`src/rtl/core_control_fsm.sv`:
```
`default_nettype none
// ============================================================================
// Module   : core_control_fsm
// Purpose  : Multi-cycle RV32I control sequencer (FETCH/DECODE/EXECUTE/MEM/WB)
//            with memory wait timeouts, illegal-opcode trap and retire counter.
// Revision : 1.0 - initial release
// ============================================================================
module core_control_fsm #(
    parameter int MEM_TIMEOUT = 16,
    parameter int CNT_W       = 8
) (
    input  logic        clk,
    input  logic        rst,
    input  logic [31:0] instr,
    input  logic        branch_taken,
    input  logic        mem_ready,
    output logic        imem_req,
    output logic        ir_write,
    output logic        pc_write,
    output logic [1:0]  pc_src,
    output logic        alu_src_a,
    output logic        alu_src_b,
    output logic        dmem_req,
    output logic        dmem_we,
    output logic        reg_write,
    output logic [1:0]  wb_sel,
    output logic [2:0]  state,
    output logic [1:0]  trap_cause,
    output logic [31:0] instret
);

    typedef enum logic [2:0] {
        S_FETCH   = 3'd0,
        S_DECODE  = 3'd1,
        S_EXECUTE = 3'd2,
        S_MEM     = 3'd3,
        S_WB      = 3'd4,
        S_TRAP    = 3'd5
    } state_t;

    localparam logic [6:0] c_op_r      = 7'b0110011;
    localparam logic [6:0] c_op_imm    = 7'b0010011;
    localparam logic [6:0] c_op_load   = 7'b0000011;
    localparam logic [6:0] c_op_store  = 7'b0100011;
    localparam logic [6:0] c_op_branch = 7'b1100011;
    localparam logic [6:0] c_op_jal    = 7'b1101111;
    localparam logic [6:0] c_op_jalr   = 7'b1100111;
    localparam logic [6:0] c_op_lui    = 7'b0110111;
    localparam logic [6:0] c_op_auipc  = 7'b0010111;

    localparam logic [1:0] c_cause_none    = 2'd0;
    localparam logic [1:0] c_cause_illegal = 2'd1;
    localparam logic [1:0] c_cause_imem    = 2'd2;
    localparam logic [1:0] c_cause_dmem    = 2'd3;

    localparam logic [CNT_W-1:0] c_timeout_last = CNT_W'(MEM_TIMEOUT - 1);

    state_t            state_q, state_d;
    logic [CNT_W-1:0]  cnt_q, cnt_d;
    logic [1:0]        cause_q, cause_d;
    logic [31:0]       instret_q, instret_d;

    logic [6:0] w_opcode;
    logic       w_legal;
    logic       w_is_load;
    logic       w_is_store;
    logic       w_unused_instr;

    assign w_opcode       = instr[6:0];
    assign w_is_load      = (w_opcode == c_op_load);
    assign w_is_store     = (w_opcode == c_op_store);
    assign w_unused_instr = ^instr[31:7];

    always_comb begin
        w_legal = 1'b0;
        case (w_opcode)
            c_op_r, c_op_imm, c_op_load, c_op_store, c_op_branch,
            c_op_jal, c_op_jalr, c_op_lui, c_op_auipc: w_legal = 1'b1;
            default:                                   w_legal = 1'b0;
        endcase
    end

    always_comb begin
        state_d   = state_q;
        cnt_d     = cnt_q;
        cause_d   = cause_q;
        imem_req  = 1'b0;
        ir_write  = 1'b0;
        pc_write  = 1'b0;
        pc_src    = 2'd0;
        alu_src_a = 1'b0;
        alu_src_b = 1'b0;
        dmem_req  = 1'b0;
        dmem_we   = 1'b0;
        reg_write = 1'b0;
        wb_sel    = 2'd0;

        case (state_q)
            S_FETCH: begin
                imem_req = 1'b1;
                // mem_ready in the expiry cycle takes priority over the timeout
                if (mem_ready) begin
                    ir_write = 1'b1;
                    state_d  = S_DECODE;
                end else if (cnt_q == c_timeout_last) begin
                    state_d = S_TRAP;
                    cause_d = c_cause_imem;
                end else begin
                    cnt_d = cnt_q + CNT_W'(1);
                end
            end

            S_DECODE: begin
                if (w_legal) begin
                    state_d = S_EXECUTE;
                end else begin
                    state_d = S_TRAP;
                    cause_d = c_cause_illegal;
                end
            end

            S_EXECUTE: begin
                case (w_opcode)
                    c_op_branch: begin
                        pc_write = 1'b1;
                        pc_src   = branch_taken ? 2'd1 : 2'd0;
                        state_d  = S_FETCH;
                    end
                    c_op_load, c_op_store: begin
                        alu_src_b = 1'b1;
                        state_d   = S_MEM;
                    end
                    c_op_imm, c_op_jalr: begin
                        alu_src_b = 1'b1;
                        state_d   = S_WB;
                    end
                    c_op_auipc: begin
                        alu_src_a = 1'b1;
                        alu_src_b = 1'b1;
                        state_d   = S_WB;
                    end
                    c_op_lui, c_op_r, c_op_jal: begin
                        state_d = S_WB;
                    end
                    default: begin
                        // instr is stable after DECODE, so this is unreachable
                        state_d = S_TRAP;
                        cause_d = c_cause_illegal;
                    end
                endcase
            end

            S_MEM: begin
                dmem_req  = 1'b1;
                dmem_we   = w_is_store;
                alu_src_b = 1'b1;
                if (mem_ready) begin
                    if (w_is_store) begin
                        pc_write = 1'b1;
                        state_d  = S_FETCH;
                    end else begin
                        state_d = S_WB;
                    end
                end else if (cnt_q == c_timeout_last) begin
                    state_d = S_TRAP;
                    cause_d = c_cause_dmem;
                end else begin
                    cnt_d = cnt_q + CNT_W'(1);
                end
            end

            S_WB: begin
                reg_write = 1'b1;
                pc_write  = 1'b1;
                state_d   = S_FETCH;
                // ALU operand selects chosen in EXECUTE stay valid through WB
                alu_src_a = (w_opcode == c_op_auipc);
                alu_src_b = (w_opcode == c_op_imm) || (w_opcode == c_op_jalr) ||
                            (w_opcode == c_op_auipc) || w_is_load;
                if (w_is_load) begin
                    wb_sel = 2'd1;
                end else if ((w_opcode == c_op_jal) || (w_opcode == c_op_jalr)) begin
                    wb_sel = 2'd2;
                end
                if (w_opcode == c_op_jal) begin
                    pc_src = 2'd1;
                end else if (w_opcode == c_op_jalr) begin
                    pc_src = 2'd2;
                end
            end

            S_TRAP: begin
                state_d = S_TRAP;
            end

            default: begin
                state_d = S_FETCH;
                cause_d = c_cause_none;
            end
        endcase

        if (state_d != state_q) begin
            cnt_d = '0;
        end

        if (rst) begin
            imem_req  = 1'b0;
            ir_write  = 1'b0;
            pc_write  = 1'b0;
            dmem_req  = 1'b0;
            dmem_we   = 1'b0;
            reg_write = 1'b0;
        end

        // every pc_write marks the retirement of the current instruction
        instret_d = instret_q + {31'd0, pc_write};
    end

    always_ff @(posedge clk) begin
        if (rst) begin
            state_q   <= S_FETCH;
            cnt_q     <= '0;
            cause_q   <= c_cause_none;
            instret_q <= 32'd0;
        end else begin
            state_q   <= state_d;
            cnt_q     <= cnt_d;
            cause_q   <= cause_d;
            instret_q <= instret_d;
        end
    end

    assign state      = state_q;
    assign trap_cause = cause_q;
    assign instret    = instret_q;

endmodule
`default_nettype wire

```
`config.mk`:
```
export PLATFORM = ihp-sg13g2
export DESIGN_NAME = core_control_fsm
export DESIGN_NICKNAME = d
export VERILOG_FILES = /design/src/rtl/core_control_fsm.sv
export SDC_FILE = /design/constraint.sdc
export NUM_CORES = 1
export LEC_CHECK = 0
export ABC_AREA = 1
export BUFFER_PORTS_ARGS = -buffer_cell sg13g2_buf_2
export CAP_MARGIN = 40
export CORE_ASPECT_RATIO = 0.8
export CORE_MARGIN = 18
export CORE_UTILIZATION = 52
export CTS_CLUSTER_DIAMETER = 80
export DETAILED_ROUTE_END_ITERATION = 7
export PLACE_DENSITY = 0.78
export SLEW_MARGIN = 25
export SYNTH_ARGS = -nofsm -noshare
export SYNTH_HDL_FRONTEND = slang
export SYNTH_SLANG_ARGS = --single-unit
```
`constraint.sdc`:
```
create_clock -name clk -period 3.5 [get_ports clk]
set_clock_uncertainty 0.1 [all_clocks]
set_input_delay 0.175 -clock clk [delete_from_list [all_inputs] [get_ports clk]]
set_output_delay 0.175 -clock clk [all_outputs]
set_load 0.01 [all_outputs]
```
# Word level (Yosys, flattened, before mapping)
# Cells that the tools add are included.
[op_classes]
add_sub_neg = 2
multipliers = 0
div = 0
magnitude_cmp = 0
eq_ne = 22
shifts = 0
muxes = 43
bitwise = 3
n_reduce_logical = 14
[ops]
columns = ["cell", "count"]
rows = [
  ["adder 32 x 1 -> 32 bit", 1],
  ["two-way mux 2 bit", 11],
  ["equality test 7 x 6 -> 1 bit (second input constant)", 3],
  ["equality test 7 bit (second input constant)", 3],
  ["two-way mux 1 bit", 20],
  ["two-way mux 3 bit", 5],
  ["one-hot mux 3 bit (5 select lines)", 1],
  ["equality test 7 x 5 -> 1 bit (second input constant)", 2],
  ["!= test 2 bit (second input constant)", 6],
  ["one-hot mux 2 bit (5 select lines)", 1],
  ["one-hot mux 3 bit (3 select lines)", 1],
  ["OR reduction 9 bit", 1],
  ["adder 8 x 1 -> 8 bit (second input constant)", 1],
  ["equality test 8 x 4 -> 1 bit (second input constant)", 1],
  ["OR reduction 2 bit", 4],
  ["equality test 7 x 2 -> 1 bit (second input constant)", 1],
  ["AND reduction 7 bit", 1],
  ["equality test 3 x 2 -> 1 bit (second input constant)", 2],
  ["equality test 3 bit (second input constant)", 2],
  ["one-hot mux 1 bit (3 select lines)", 2],
  ["OR reduction 6 bit", 1],
  ["OR reduction 5 bit", 1],
  ["logical OR 1 bit", 4],
  ["one-hot mux 2 bit (2 select lines)", 1],
  ["other kinds (6)", 8],
]
[word_totals]
register_bits = 45
latchBits = 0
ram_bits = 0
mem_bits_ro = 0
wordCells = 88
mem_count = 0

# Longest topological paths before layout
# Gate-level depths: netlist of run 1.
[logic_depth]
word_depth = 7
depth_mapped = 19
ltp_nobuf = 19

# Worst setup path after synthesis of run 1
# No wires, ideal clock.
[synth_path]
path_kind = "register -> register"
from = "reg state_q[0], in the netlist state[0]"
to = "reg instret_q[31], in the netlist instret[31]"
setup_time_ns = 0.119
arrival_time_ns = 2.211
required_ns = 3.281
setup_slack_ns = 1.070
stages_incl_launch_ff = 16
path_buffers = 0
path_cell_list = "dfrbpq_1 nand3_1 nor2_1 nand3_1 nand2_1 nand4_1 nor3_2 nand4_1 nor3_2 nand4_1 nor3_2 nand4_1 nor3_2 nand3_1 nand2b_2 nor2b_2"
[synth_via]
elab_chain_cells = 4
word_cells_on_any_way = 6
[synth_lines]
columns = ["element", "line_no", "text"]
rows = [
  ["from (decl)", "58", "state_t state_q, state_d;"],
  ["from (signal assigned)", "226", "state_q <= state_d;"],
  ["equality test 3 bit or equality test 3 x 2 -> 1 bit (tied branches)", "98", "case (state_q)"],
  ["one-hot mux 1 bit (3 select lines) *", "98", ""],
  ["two-way mux 1 bit *", "206", "if (rst) begin"],
  ["adder 32 x 1 -> 32 bit *", "216", "instret_d = instret_q + {31'd0, pc_write};"],
  ["to (signal assigned)", "229", "instret_q <= instret_d;"],
  ["to (decl)", "61", "logic [31:0] instret_q, instret_d;"],
]
# Mark *: on every way between the ends. The rest lies on a longest branch, timed or not.
# A chain may end at the register's enable or synchronous reset.

# Worst setup path after layout of run 1
[layout_path]
from = "reg state_q[0], in the netlist state[0]"
to = "reg instret_q[30], in the netlist instret[30]"
# The elaborated chain is that of the path after synthesis.

==> results of run 1 <==
[worst paths after layout]
| check | endpoint | slack, ps | cells after the start |
|---|---|---|---|
| max | instret[30] | 570 | 17 |
| min | instret[0] | 60 | 4 |
| min reg2reg | instret[30] | 220 | 2 |
| max reg2reg | instret[30] | 570 | 17 |
[registers in the layout (all words and copies together), names as in the netlist]
signal and count:
instret 32, cnt_q 8, state 3, trap_cause 2
[final cells by class]
type,count,share of cell area [%]
Clock buffer,9,2.452
Clock inverter,3,0.3065
Inverter,48,5.143
Multi-Input combinational cell,205,33.72
Sequential cell,45,41.38
Tie cell,45,6.131
Timing Repair Buffer,65,10.87
[where the power goes]
part           switching (mW)  total (mW)  internal (mW)
Sequential             0.0103       0.725          0.714
Clock                   0.109       0.206         0.0970
Combinational          0.0624       0.100         0.0376
[layer usage]
metal	track usage [%]	share of wire [%]
Metal5	0	0
Metal4	0.1455	1.3
Metal2	16.96	54
Metal3	11.27	45
[Yosys cell counts]
master and instances:
a21o_1 3, a21oi_1 11, a22oi_1 2, and2_1 8, and3_1 1, buf_1 5, dfrbpq_1 45, inv_1 43
inv_2 4, inv_4 1, nand2_1 24, nand2_2 4, nand2b_1 3, nand2b_2 1, nand3_1 8, nand4_1 7
nor2_1 64, nor2_2 1, nor2b_1 7, nor2b_2 3, nor3_1 41, nor3_2 4, nor4_1 3, o21ai_1 9
or4_1 1, tiehi 1
[layout by cell type, fill, tap and decap left out, types with 2 or more instances in the layout]
cell	netlist	routed
nor2_1	64	64
buf_2	0	59
inv_1	43	46
dfrbpq_1	45	45
tiehi	1	45
nor3_1	41	41
nand2_1	24	24
a21oi_1	11	11
o21ai_1	9	9
buf_4	0	9
nand3_1	8	8
and2_1	8	8
nor2b_1	7	7
nand4_1	7	7
buf_1	5	6
inv_2	4	4
nand2_2	4	4
nor3_2	4	4
nor2b_2	3	3
nand2b_1	3	3
nor4_1	3	3
a21o_1	3	3
a22oi_1	2	2
[critical path: stages (launching register included)]
cell and delay (ps):
dfrbpq_1 260, inv_2 70, nand3_1 140, nor3_1 170, nor2b_1 80, nand2_1 60
nand4_1 170, nor3_2 160, nand4_1 200, nor3_2 160, nand4_1 270, nor3_2 190
nand4_1 240, nor3_2 220, inv_2 80, nor2_2 90, nand2_2 60, a21oi_1 70
[logic make-up (layout without fill, tap and decap cells)]
group	after synthesis	after routing	synth area share [%]
buffers and inverters	53	125	7.185
flip-flops	45	45	51.05
AO/OA/AOI/OAI	25	25	5.587
other	1	45	0.1681
AND/OR/NAND/NOR	180	180	36.01
[per-stage QoR]
step | hold slack (ps) | area, µm² | utilization (%)
2_1_floorplan | 193.2 | 4638 | -
3_3_place_gp | 191.5 | 5180 | 64.43
3_5_place_dp | 209.8 | 5180 | 64.43
4_1_cts | 54.60 | 5327 | 66.26
5_1_grt | 40.59 | 5327 | 66.26
6_report | 64.98 | 5327 | 66.26
==> summary.txt, run 1 <==
Outcome
  – Run status: complete, no violations

Timing
  – Max Clk Rate: 341.4 MHz
  – Setup TNS: 0 ps
  – Final Max Slew Viols: 0
  – Setup ws final: 571.2 ps
  – Final Setup Violations: 0
  – Fin crit period: 2929 ps
  – Least-Margin Pin Slew: 381.7 ps
  – RSZ-0062 raised after global routing: false
  – Period utilisation layout: 83.68%
  – Slew headroom: 84.78%
  – Hold violation count in the final report: 0
  – Max-fanout violation count: 0

CTS
  – Post-CTS Setup Bufs: 0
  – Later-pin clock latency in the skew report: 230 ps
  – Resized Gates After CTS: 0
  – Hold bufs inserted after CTS: 0
  – Clock sinks: 45
  – H-tree Lvls: 3
  – Longest Clk Path Bufs: 2
  – CTS Root Cell: buf_4
  – Worst-path clk slew: 40 ps
  – CTS tree: built
  – TritonCTS buffer count: 9

Die
  – Die Wd: 137.9 µm
  – Chip height: 117.5 µm
  – TAP cells: 0
  – IO Count: 85
  – FP Rows: 21
  – Die ar.: 16200 µm²
  – Initial Utilization: 53.71%
  – Core area: 8040 µm²

Global route
  – Initial antenna violation count: 0
  – Vias in the first global route: 2183
  – Largest net degree at the start of global routing: 9
  – First-pass GRT wire length: 12640 µm
  – Grt ovf: 0
  – Global-route usage over all layers: 6.905%

Logic synthesis
  – Mapped Avg Cell Area: 14.20 µm²
  – Post-synth top area cell: dfrbpq_1
  – Synth top area share: 51.05%
  – Yosys reg bits: 45
  – Synth area leaders: dfrbpq_1 51%, nor2_1 11%, nor3_1 8.6%
  – Post-Syn Instances: 304
  – Post-Syn Area: 4318 µm²
  – Cell variety after synth: 26
  – Warnings from Yosys: 1
  – Post-synthesis sequential area ratio: 51.05%

Worst setup path
  – Data arrival, critical path: 2930 ps
  – Worst-path fanout max: 8
  – Critical Path Sink Type: flop
  – Startpoint Class: flop
  – Origin of the critical flop-to-flop path: state[0]
  – Crit Path Class: flop to flop
  – Worst Setup SP: state[0]
  – Required time worst endpoint: 3500 ps

Hold path
  – Hold_sp: rst
  – Min-Delay Path Class: input pin to flop

Power
  – Worst VDD drop: 1.148 mV
  – Leak Pwr: 187.9 nW
  – Final Power: 1.030 mW
  – Pwr Density: 193.4 nW/µm²

Detailed routing
  – DR WL Metal3: 3525 µm
  – DR WL/cell: 18.57 µm
  – Routed Antenna Nets: 0
  – Detailed Route Iter0 Violations: 118
  – First-pass DRT Iterations: 4
  – # DRC: 0
  – Wire length on Metal2: 4173 µm
  – Wire length on Metal4: 99 µm
  – Via count: 2158
  – Vias per cell: 5.138
  – Final wirelength: 7799 µm

Finish
  – Share of cells above drive strength 1: 20.48%
  – Seq. cell area: 2205 µm²
  – Multi-input logic area: 1796 µm²
  – Ant diodes: 0
  – Final Non-Filler Cells: 420
  – NumNets Final: 455
  – Layout area overhead: 23.36%
  – FILL cells: 436

Placement
  – Pre-CTS setup slack: 591.3 ps
  – RD Place Congestion: 0.5185
  – Hpwl dp: 6371 µm
  – DP Cell Count: 408
  – Count of port buffers added during placement: 59

Job
  – Max_cap viols: 0
Note: power is estimated with default switching activity, not from simulation.
==> run 2, diff against run 1 <==
--- a/config.mk
+++ b/config.mk
@@ -10,10 +10,10 @@
 export CAP_MARGIN = 40
 export CORE_ASPECT_RATIO = 0.8
 export CORE_MARGIN = 18
-export CORE_UTILIZATION = 52
+export CORE_UTILIZATION = 47
 export CTS_CLUSTER_DIAMETER = 80
 export DETAILED_ROUTE_END_ITERATION = 7
-export PLACE_DENSITY = 0.78
+export PLACE_DENSITY = 0.74
 export SLEW_MARGIN = 25
 export SYNTH_ARGS = -nofsm -noshare
 export SYNTH_HDL_FRONTEND = slang
==> constraint.sdc (replaced) <==
create_clock -name clk -period 2.5 [get_ports clk]
set_clock_uncertainty 0.1 [all_clocks]
set_input_delay 0.125 -clock clk [delete_from_list [all_inputs] [get_ports clk]]
set_output_delay 0.125 -clock clk [all_outputs]
set_load 0.01 [all_outputs]
==> run 2 against run 1 <==
  * Cell area increased by 7.5%
  * Combinational power increased by 66%
  * Total power grew 43%
  * Maximum frequency increased by 19%
  * Sequential cell count is the same
  * Final cell count is 11% higher
  * Sequential power increased by 39%
  * Global-route usage decreased by 0.25 points
  * Core utilization is 1.7 points lower
  * Largest power group unchanged
==> summary.txt, run 2 (same netlist as run 1, synthesis figures left out) <==
Power
  – Clock power frac: 20.0% (about the same)
  – Worst VDD drop: 4.677 mV (+310%)
  – Int Power: 1.199 mW (+41%)
  – Sw Share: 18.65% (+1.1 points)
  – Sequential Power Share: 68.7% (-1.6 points)
  – Leak Pwr: 217.4 nW (+16%)
  – NetSw: 274.9 µW (+52%)
  – Pwr Density: 257.4 nW/µm² (+33%)
  – Comb power frac: 11.3% (+1.6 points)

Die
  – FP Rows: 22 (+4.8%)
  – Die ar.: 17430 µm² (+7.6%)
  – Core area: 8862 µm² (+10%)
  – Chip height: 121.7 µm (+3.6%)
  – IO Count: 85 (unchanged)
  – Initial Utilization: 48.73% (-5.0 points)
  – TAP cells: 0 (unchanged)
  – Die Wd: 143.2 µm (+3.8%)

Placement
  – Count of port buffers added during placement: 59 (unchanged)
  – Pre-CTS setup slack: -60.74 ps (-652.1 ps)
  – Hpwl dp: 6469 µm (+1.5%)
  – RD Place Congestion: 0.4696 (-9.4%)

Timing
  – Hold violation count in the final report: 0 (unchanged)
  – Slew headroom: 81.85% (-2.9 points)
  – Least-Margin Pin Slew: 455.0 ps (+73.35 ps)
  – Max-fanout violation count: 0 (unchanged)
  – Setup TNS: 0 ps (unchanged)
  – RSZ-0062 raised after global routing: true
  – Setup ws final: 47.63 ps (-523.5 ps)
  – Max Clk Rate: 407.8 MHz (+19%)
  – Final Max Slew Viols: 0 (unchanged)
  – Hold slack: 154.4 ps (+89.44 ps)
  – Final Setup Violations: 0 (unchanged)
  – Period utilisation layout: 98.09% (+14 points)
  – Fin crit period: 2452 ps (-476.5 ps)

Detailed routing
  – # DRC: 0 (unchanged)
  – Detailed Route Iter0 Violations: 108 (-8.5%)
  – First-pass DRT Iterations: 4 (unchanged)
  – DR WL/cell: 18.96 µm (+2.1%)
  – Routed Antenna Nets: 0 (unchanged)
  – Via count: 2396 (+11%)
  – Final wirelength: 8817 µm (+13%)
  – Vias per cell: 5.153 (+0.28%)

CTS
  – Worst-path clk slew: 50 ps (about the same)
  – H-tree Lvls: 3 (unchanged)
  – Later-pin clock latency in the skew report: 230 ps (about the same)
  – Longest Clk Path Bufs: 2 (unchanged)
  – CTS tree: built
  – TritonCTS buffer count: 9 (unchanged)
  – Clock sinks: 45 (unchanged)
  – CTS Root Cell: buf_4

Global route
  – First-pass GRT wire length: 13060 µm (+3.4%)
  – Grt ovf: 0 (unchanged)
  – Initial antenna violation count: 0 (unchanged)
  – Global-route usage over all layers: 6.660% (-0.25 points)
  – Largest net degree at the start of global routing: 9 (unchanged)
  – Vias in the first global route: 2299 (+5.3%)

Finish
  – NumNets Final: 500 (+9.9%)
  – Commonest non-fill, non-tap cell in the layout: buf_2
  – Layout area overhead: 32.56%
  – Commonest non-fill, non-tap cells in the layout: 62 x buf_2, 58 x nor2_1, 47 x buf_1
  – FILL cells: 484 (+11%)
  – Number of flip-flops in the largest register: 32 (unchanged)
  – Share of cells above drive strength 1: 21.94% (+1.5 points)
  – Ant diodes: 0 (unchanged)

Worst setup path
  – Startpoint Class: flop
  – Max stage delay on crit path: 220 ps (-50 ps)
  – WP depth: 18 (+1)
  – Required time worst endpoint: 2510 ps (-990 ps)
  – Chain of cells forming the critical path: buf_1, nand2_2, nor2_2, inv_2, nor2b_1, nand2_1, nand4_1, nor3_2, nand4_1, nor3_2, nand4_1, buf_2, nor3_2, nand4_1, nor3_2, nand3_1, nand2b_2, nor2b_2
  – Critical Path Sink Type: flop
  – Critical path's top delay family: simple AND/OR/NAND/NOR gates
  – Worst-path fanout max: 4 (-4)
  – Worst Path Buf+Inv: 3 (+1)
  – Crit Path Class: flop to flop
  – FF-to-FF path depth: 18 (+1)
  – Slowest cell on the critical path: dfrbpq_2
  – Data arrival, critical path: 2470 ps (-460 ps)

Job
  – Max_cap viols: 0 (unchanged)

Hold path
  – Min-Delay Path Class: input pin to flop
  – WHS Path Cells: 5 (+1)

Outcome
  – Run status: complete, no violations
[run 2: metrics by stage]
stage | total power, mW | instance area [µm²] | instances | utilization, %
4_1_cts | 1.463 | 5467 | 436 | 61.69
3_3_place_gp | 1.167 | 5245 | 417 | 59.19
6_report | 1.474 | 5724 | 465 | 64.60
3_5_place_dp | 1.168 | 5245 | 417 | 59.19
2_1_floorplan | 1.118 | 4638 | 348 | -
5_1_grt | 1.533 | 5724 | 465 | 64.60
[run 2: area by class of cell]
class	instances	area [µm²]	share of cell area, %
timing repair buffer	110	919.9	16.07
clock inverter	3	16.33	0.2853
clock buffer	9	130.6	2.282
multi-input combinational	205	1847	32.27
sequential	45	2206	38.54
inverter	48	277.6	4.849
tie	45	326.6	5.705
[run 2: routing by layer]
layer | wire (µm) | vias up | share of wire, % | GRT usage [%]
Metal1 | - | 1290 | - | -
Metal2 | 4531 | 1056 | 51 | 15.37
Metal3 | 3997 | 50 | 45 | 11.67
Metal4 | 288 | 0 | 3.3 | 0
Metal5 | 0 | - | 0 | 0
[run 2: repair_timing]
item,4_1_cts,5_1_grt
hold endpoints to repair,4,0
hold buffers,1,0
gates resized for setup,4,11
setup buffers,6,29
pin swaps,7,15
endpoints found under the setup margin,5,15
[run 2: tightest hold or removal path: stages]
cell     delay [ps]
buf_2            60
o21ai_1          60
nand3_1          40
inv_1            60
a21oi_1          80
[run 2: power groups by stage]
stage	Sequential (mW)	Clock, mW	Combinational [mW]
after floorplan	1.03	0	0.0899
after global placement	1.02	0	0.143
after detailed placement	1.02	0	0.144
after CTS	1.01	0.305	0.146
after global routing	1.01	0.334	0.186
final	1.01	0.295	0.166
[run 2: worst paths after layout]
path                   end  slack (ps)         from
max reg2reg    instret[31]          50     state[2]
min reg2reg    instret[30]         220  instret[30]
min          trap_cause[0]         150    mem_ready
max            instret[31]          50     state[2]
==> run 3, diff against run 2 <==
--- a/config.mk
+++ b/config.mk
@@ -10,10 +10,10 @@
 export CAP_MARGIN = 40
 export CORE_ASPECT_RATIO = 0.8
 export CORE_MARGIN = 18
-export CORE_UTILIZATION = 47
+export CORE_UTILIZATION = 52
 export CTS_CLUSTER_DIAMETER = 80
 export DETAILED_ROUTE_END_ITERATION = 7
-export PLACE_DENSITY = 0.74
+export PLACE_DENSITY = 0.78
 export SLEW_MARGIN = 25
 export SYNTH_ARGS = -nofsm -noshare
 export SYNTH_HDL_FRONTEND = slang
==> constraint.sdc (replaced) <==
create_clock -name clk -period 2.7 [get_ports clk]
set_clock_uncertainty 0.1 [all_clocks]
set_input_delay 0.135 -clock clk [delete_from_list [all_inputs] [get_ports clk]]
set_output_delay 0.135 -clock clk [all_outputs]
set_load 0.01 [all_outputs]
==> run 3 against run 2 <==
  * Hold slack gained 32 ps
  * Setup slack better by 64 ps
  * Sequential power fell by 7%
  * Critical path depth rose by 1
  * Sequential cell count did not move
  * Final cell count is 3.9% lower
  * Die area decreased by 7.0%
  * Wire length down 4.4%
  * Maximum frequency down 5.2%
  * Total power decreased by 8.4%
  * Combinational power is 14% lower
  * Largest cell class unchanged
==> summary.txt, run 3 (same netlist as run 1, synthesis figures left out) <==
Timing
  – Max Clk Rate: 386.4 MHz (-5.2%)
  – Fin crit period: 2588 ps (+135.6 ps)
  – Max-fanout violation count: 0 (unchanged)
  – Final Setup Violations: 0 (unchanged)
  – Hold violation count in the final report: 0 (unchanged)
  – Least-Margin Pin Slew: 413.7 ps (-41.34 ps)
  – Final Max Slew Viols: 0 (unchanged)
  – Slew headroom: 83.50% (+1.6 points)
  – RSZ-0062 raised after global routing: true
  – Period utilisation layout: 95.85% (-2.2 points)
  – Setup ws final: 112.0 ps (+64.39 ps)

Detailed routing
  – Final wirelength: 8426 µm (-4.4%)
  – Via count: 2341 (-2.3%)
  – # DRC: 0 (unchanged)
  – Routed Antenna Nets: 0 (unchanged)
  – Wire length on Metal4: 234 µm (-19%)
  – Vias per cell: 5.237 (+1.6%)
  – Top routing layer in use: Metal4
  – Detailed Route Iter0 Violations: 117 (+8.3%)
  – DR WL Metal3: 3612 µm (-9.6%)
  – First-pass DRT Iterations: 4 (unchanged)
  – DR WL/cell: 18.85 µm (-0.59%)
  – Wire length on Metal2: 4579 µm (+1.1%)

Finish
  – Ant diodes: 0 (unchanged)
  – Post-Layout Inst Area: 5603 µm² (-2.1%)
  – Share of cells above drive strength 1: 22.60% (+0.66 points)
  – NumNets Final: 482 (-3.6%)
  – Commonest non-fill, non-tap cell in the layout: buf_2
  – Commonest non-fill, non-tap cells in the layout: 61 x buf_2, 60 x nor2_1, 45 x inv_1, 45 x tiehi, 42 x dfrbpq_1
  – Number of flip-flops in the largest register: 32 (unchanged)
  – Final Non-Filler Cells: 447 (-3.9%)
  – Layout area overhead: 29.75%

CTS
  – CTS tree: built
  – Later-pin clock latency in the skew report: 220 ps (about the same)
  – TritonCTS buffer count: 9 (unchanged)
  – H-tree Lvls: 3 (unchanged)
  – CTS Root Cell: buf_4
  – Longest Clk Path Bufs: 2 (unchanged)
  – Worst-path clk slew: 40 ps (about the same)
  – Clock sinks: 45 (unchanged)

Global route
  – Initial antenna violation count: 0 (unchanged)
  – First-pass GRT wire length: 13150 µm (+0.72%)
  – Grt ovf: 0 (unchanged)
  – Largest net degree at the start of global routing: 9 (unchanged)
  – Vias in the first global route: 2263 (-1.6%)
  – Global-route usage over all layers: 7.060% (+0.40 points)

Die
  – Chip height: 117.5 µm (-3.5%)
  – Die Wd: 137.9 µm (-3.7%)
  – FP Rows: 21 (-4.5%)
  – IO Count: 85 (unchanged)
  – Core area: 8040 µm² (-9.3%)
  – Die ar.: 16200 µm² (-7.0%)
  – Initial Utilization: 53.71% (+5.0 points)
  – TAP cells: 0 (unchanged)

Power
  – Leak Pwr: 177.2 nW (-18%)
  – Pwr Density: 240.9 nW/µm² (-6.4%)
  – Worst VDD drop: 2.120 mV (-55%)

Hold path
  – Min-Delay Path Class: input pin to flop
  – WHS Path Cells: 6 (+1)
  – Hold_sp: mem_ready
  – Worst Hold End: cnt_q[0]

Worst setup path
  – Worst-path fanout max: 5 (+1)
  – Reg-to-reg critical path endpoint: instret[31]
  – Origin of the critical flop-to-flop path: state[2]
  – FF-to-FF path depth: 19 (+1)
  – Critical Path Sink Type: flop
  – Startpoint Class: flop
  – Crit Path Class: flop to flop
  – Required time worst endpoint: 2710 ps (+200 ps)
  – Worst reg-to-reg setup slack: 110 ps (+60 ps)
  – Data arrival, critical path: 2590 ps (+120 ps)

Placement
  – RD Place Congestion: 0.5174 (+10%)
  – Pre-CTS setup slack: -26.27 ps (+34.47 ps)
  – DP Cell Count: 412 (-1.2%)
  – Count of port buffers added during placement: 59 (unchanged)
  – Placed inst area: 5209 µm² (-0.69%)
  – Hpwl dp: 6416 µm (-0.83%)

Outcome
  – Run status: complete, no violations

Job
  – Max_cap viols: 0 (unchanged)
-- run 3: what timing repair did --
| item | CTS | global route |
|---|---|---|
| resized for setup | 0 | 15 |
| pin swaps | 3 | 14 |
| hold buffers | 0 | 1 |
| endpoints found under the hold margin | 0 | 1 |
| setup endpoints to repair | 4 | 15 |
| setup buffers | 3 | 19 |
-- run 3: cell type report --
class | instances | area, µm²
fill | 401 | 2437
sequential | 45 | 2210
multi-input combinational | 205 | 1836
timing repair buffer | 92 | 803.8
tie | 45 | 326.6
inverter | 48 | 279.4
clock buffer | 9 | 130.6
clock inverter | 3 | 16.33
-- run 3: critical path, stage by stage (launching register included) --
cell,delay (ps)
dfrbpq_2,200
inv_4,30
nand3_1,130
nor2_2,100
nand3_1,150
nand2_2,70
nand4_1,150
nor3_2,130
nand4_1,210
nor3_2,180
nand4_1,110
buf_2,120
nor3_2,110
nand4_1,100
buf_2,110
nor3_2,100
buf_8,110
nand3_1,120
nand2b_2,40
nor2b_2,90
-- run 3: metrics by stage --
| step | utilization (%) | TNS, ps | hold WS [ps] | power, mW |
|---|---|---|---|---|
| final | 69.69 | 0 | 186.2 | 1.350 |
| after global routing | 69.69 | -707.9 | 211.4 | 1.403 |
| after CTS | 66.91 | 0 | 22.39 | 1.347 |
| after detailed placement | 64.79 | -65.55 | 195.0 | 1.080 |
| after global placement | 64.79 | 0 | 194.2 | 1.077 |
| after floorplan | - | 0 | 193.2 | 1.035 |
-- run 3: how the worst max path moves through the flow --
stage                  start          end  slack [ps]  cells past startpoint
floorplan           state[0]  instret[31]         270                     15
global placement    state[2]  instret[31]         100                     16
detailed placement  state[2]  instret[31]         -30                     16
CTS                 state[2]  instret[31]           2                     17
global route        state[2]  instret[31]        -130                     19
finish              state[2]  instret[31]         110                     19
-- run 3: power breakdown --
| part | switching, mW | total [mW] | internal (mW) |
|---|---|---|---|
| Sequential | 0.00931 | 0.936 | 0.927 |
| Clock | 0.144 | 0.270 | 0.126 |
| Combinational | 0.0888 | 0.143 | 0.0545 |
| Total | 0.242 | 1.35 | 1.11 |
-- run 3: per-layer routing --
layer,global-route usage (%),up-vias
Metal5,0,-
Metal4,0.02910,0
Metal3,11.57,51
Metal2,17.40,1035
Metal1,-,1255
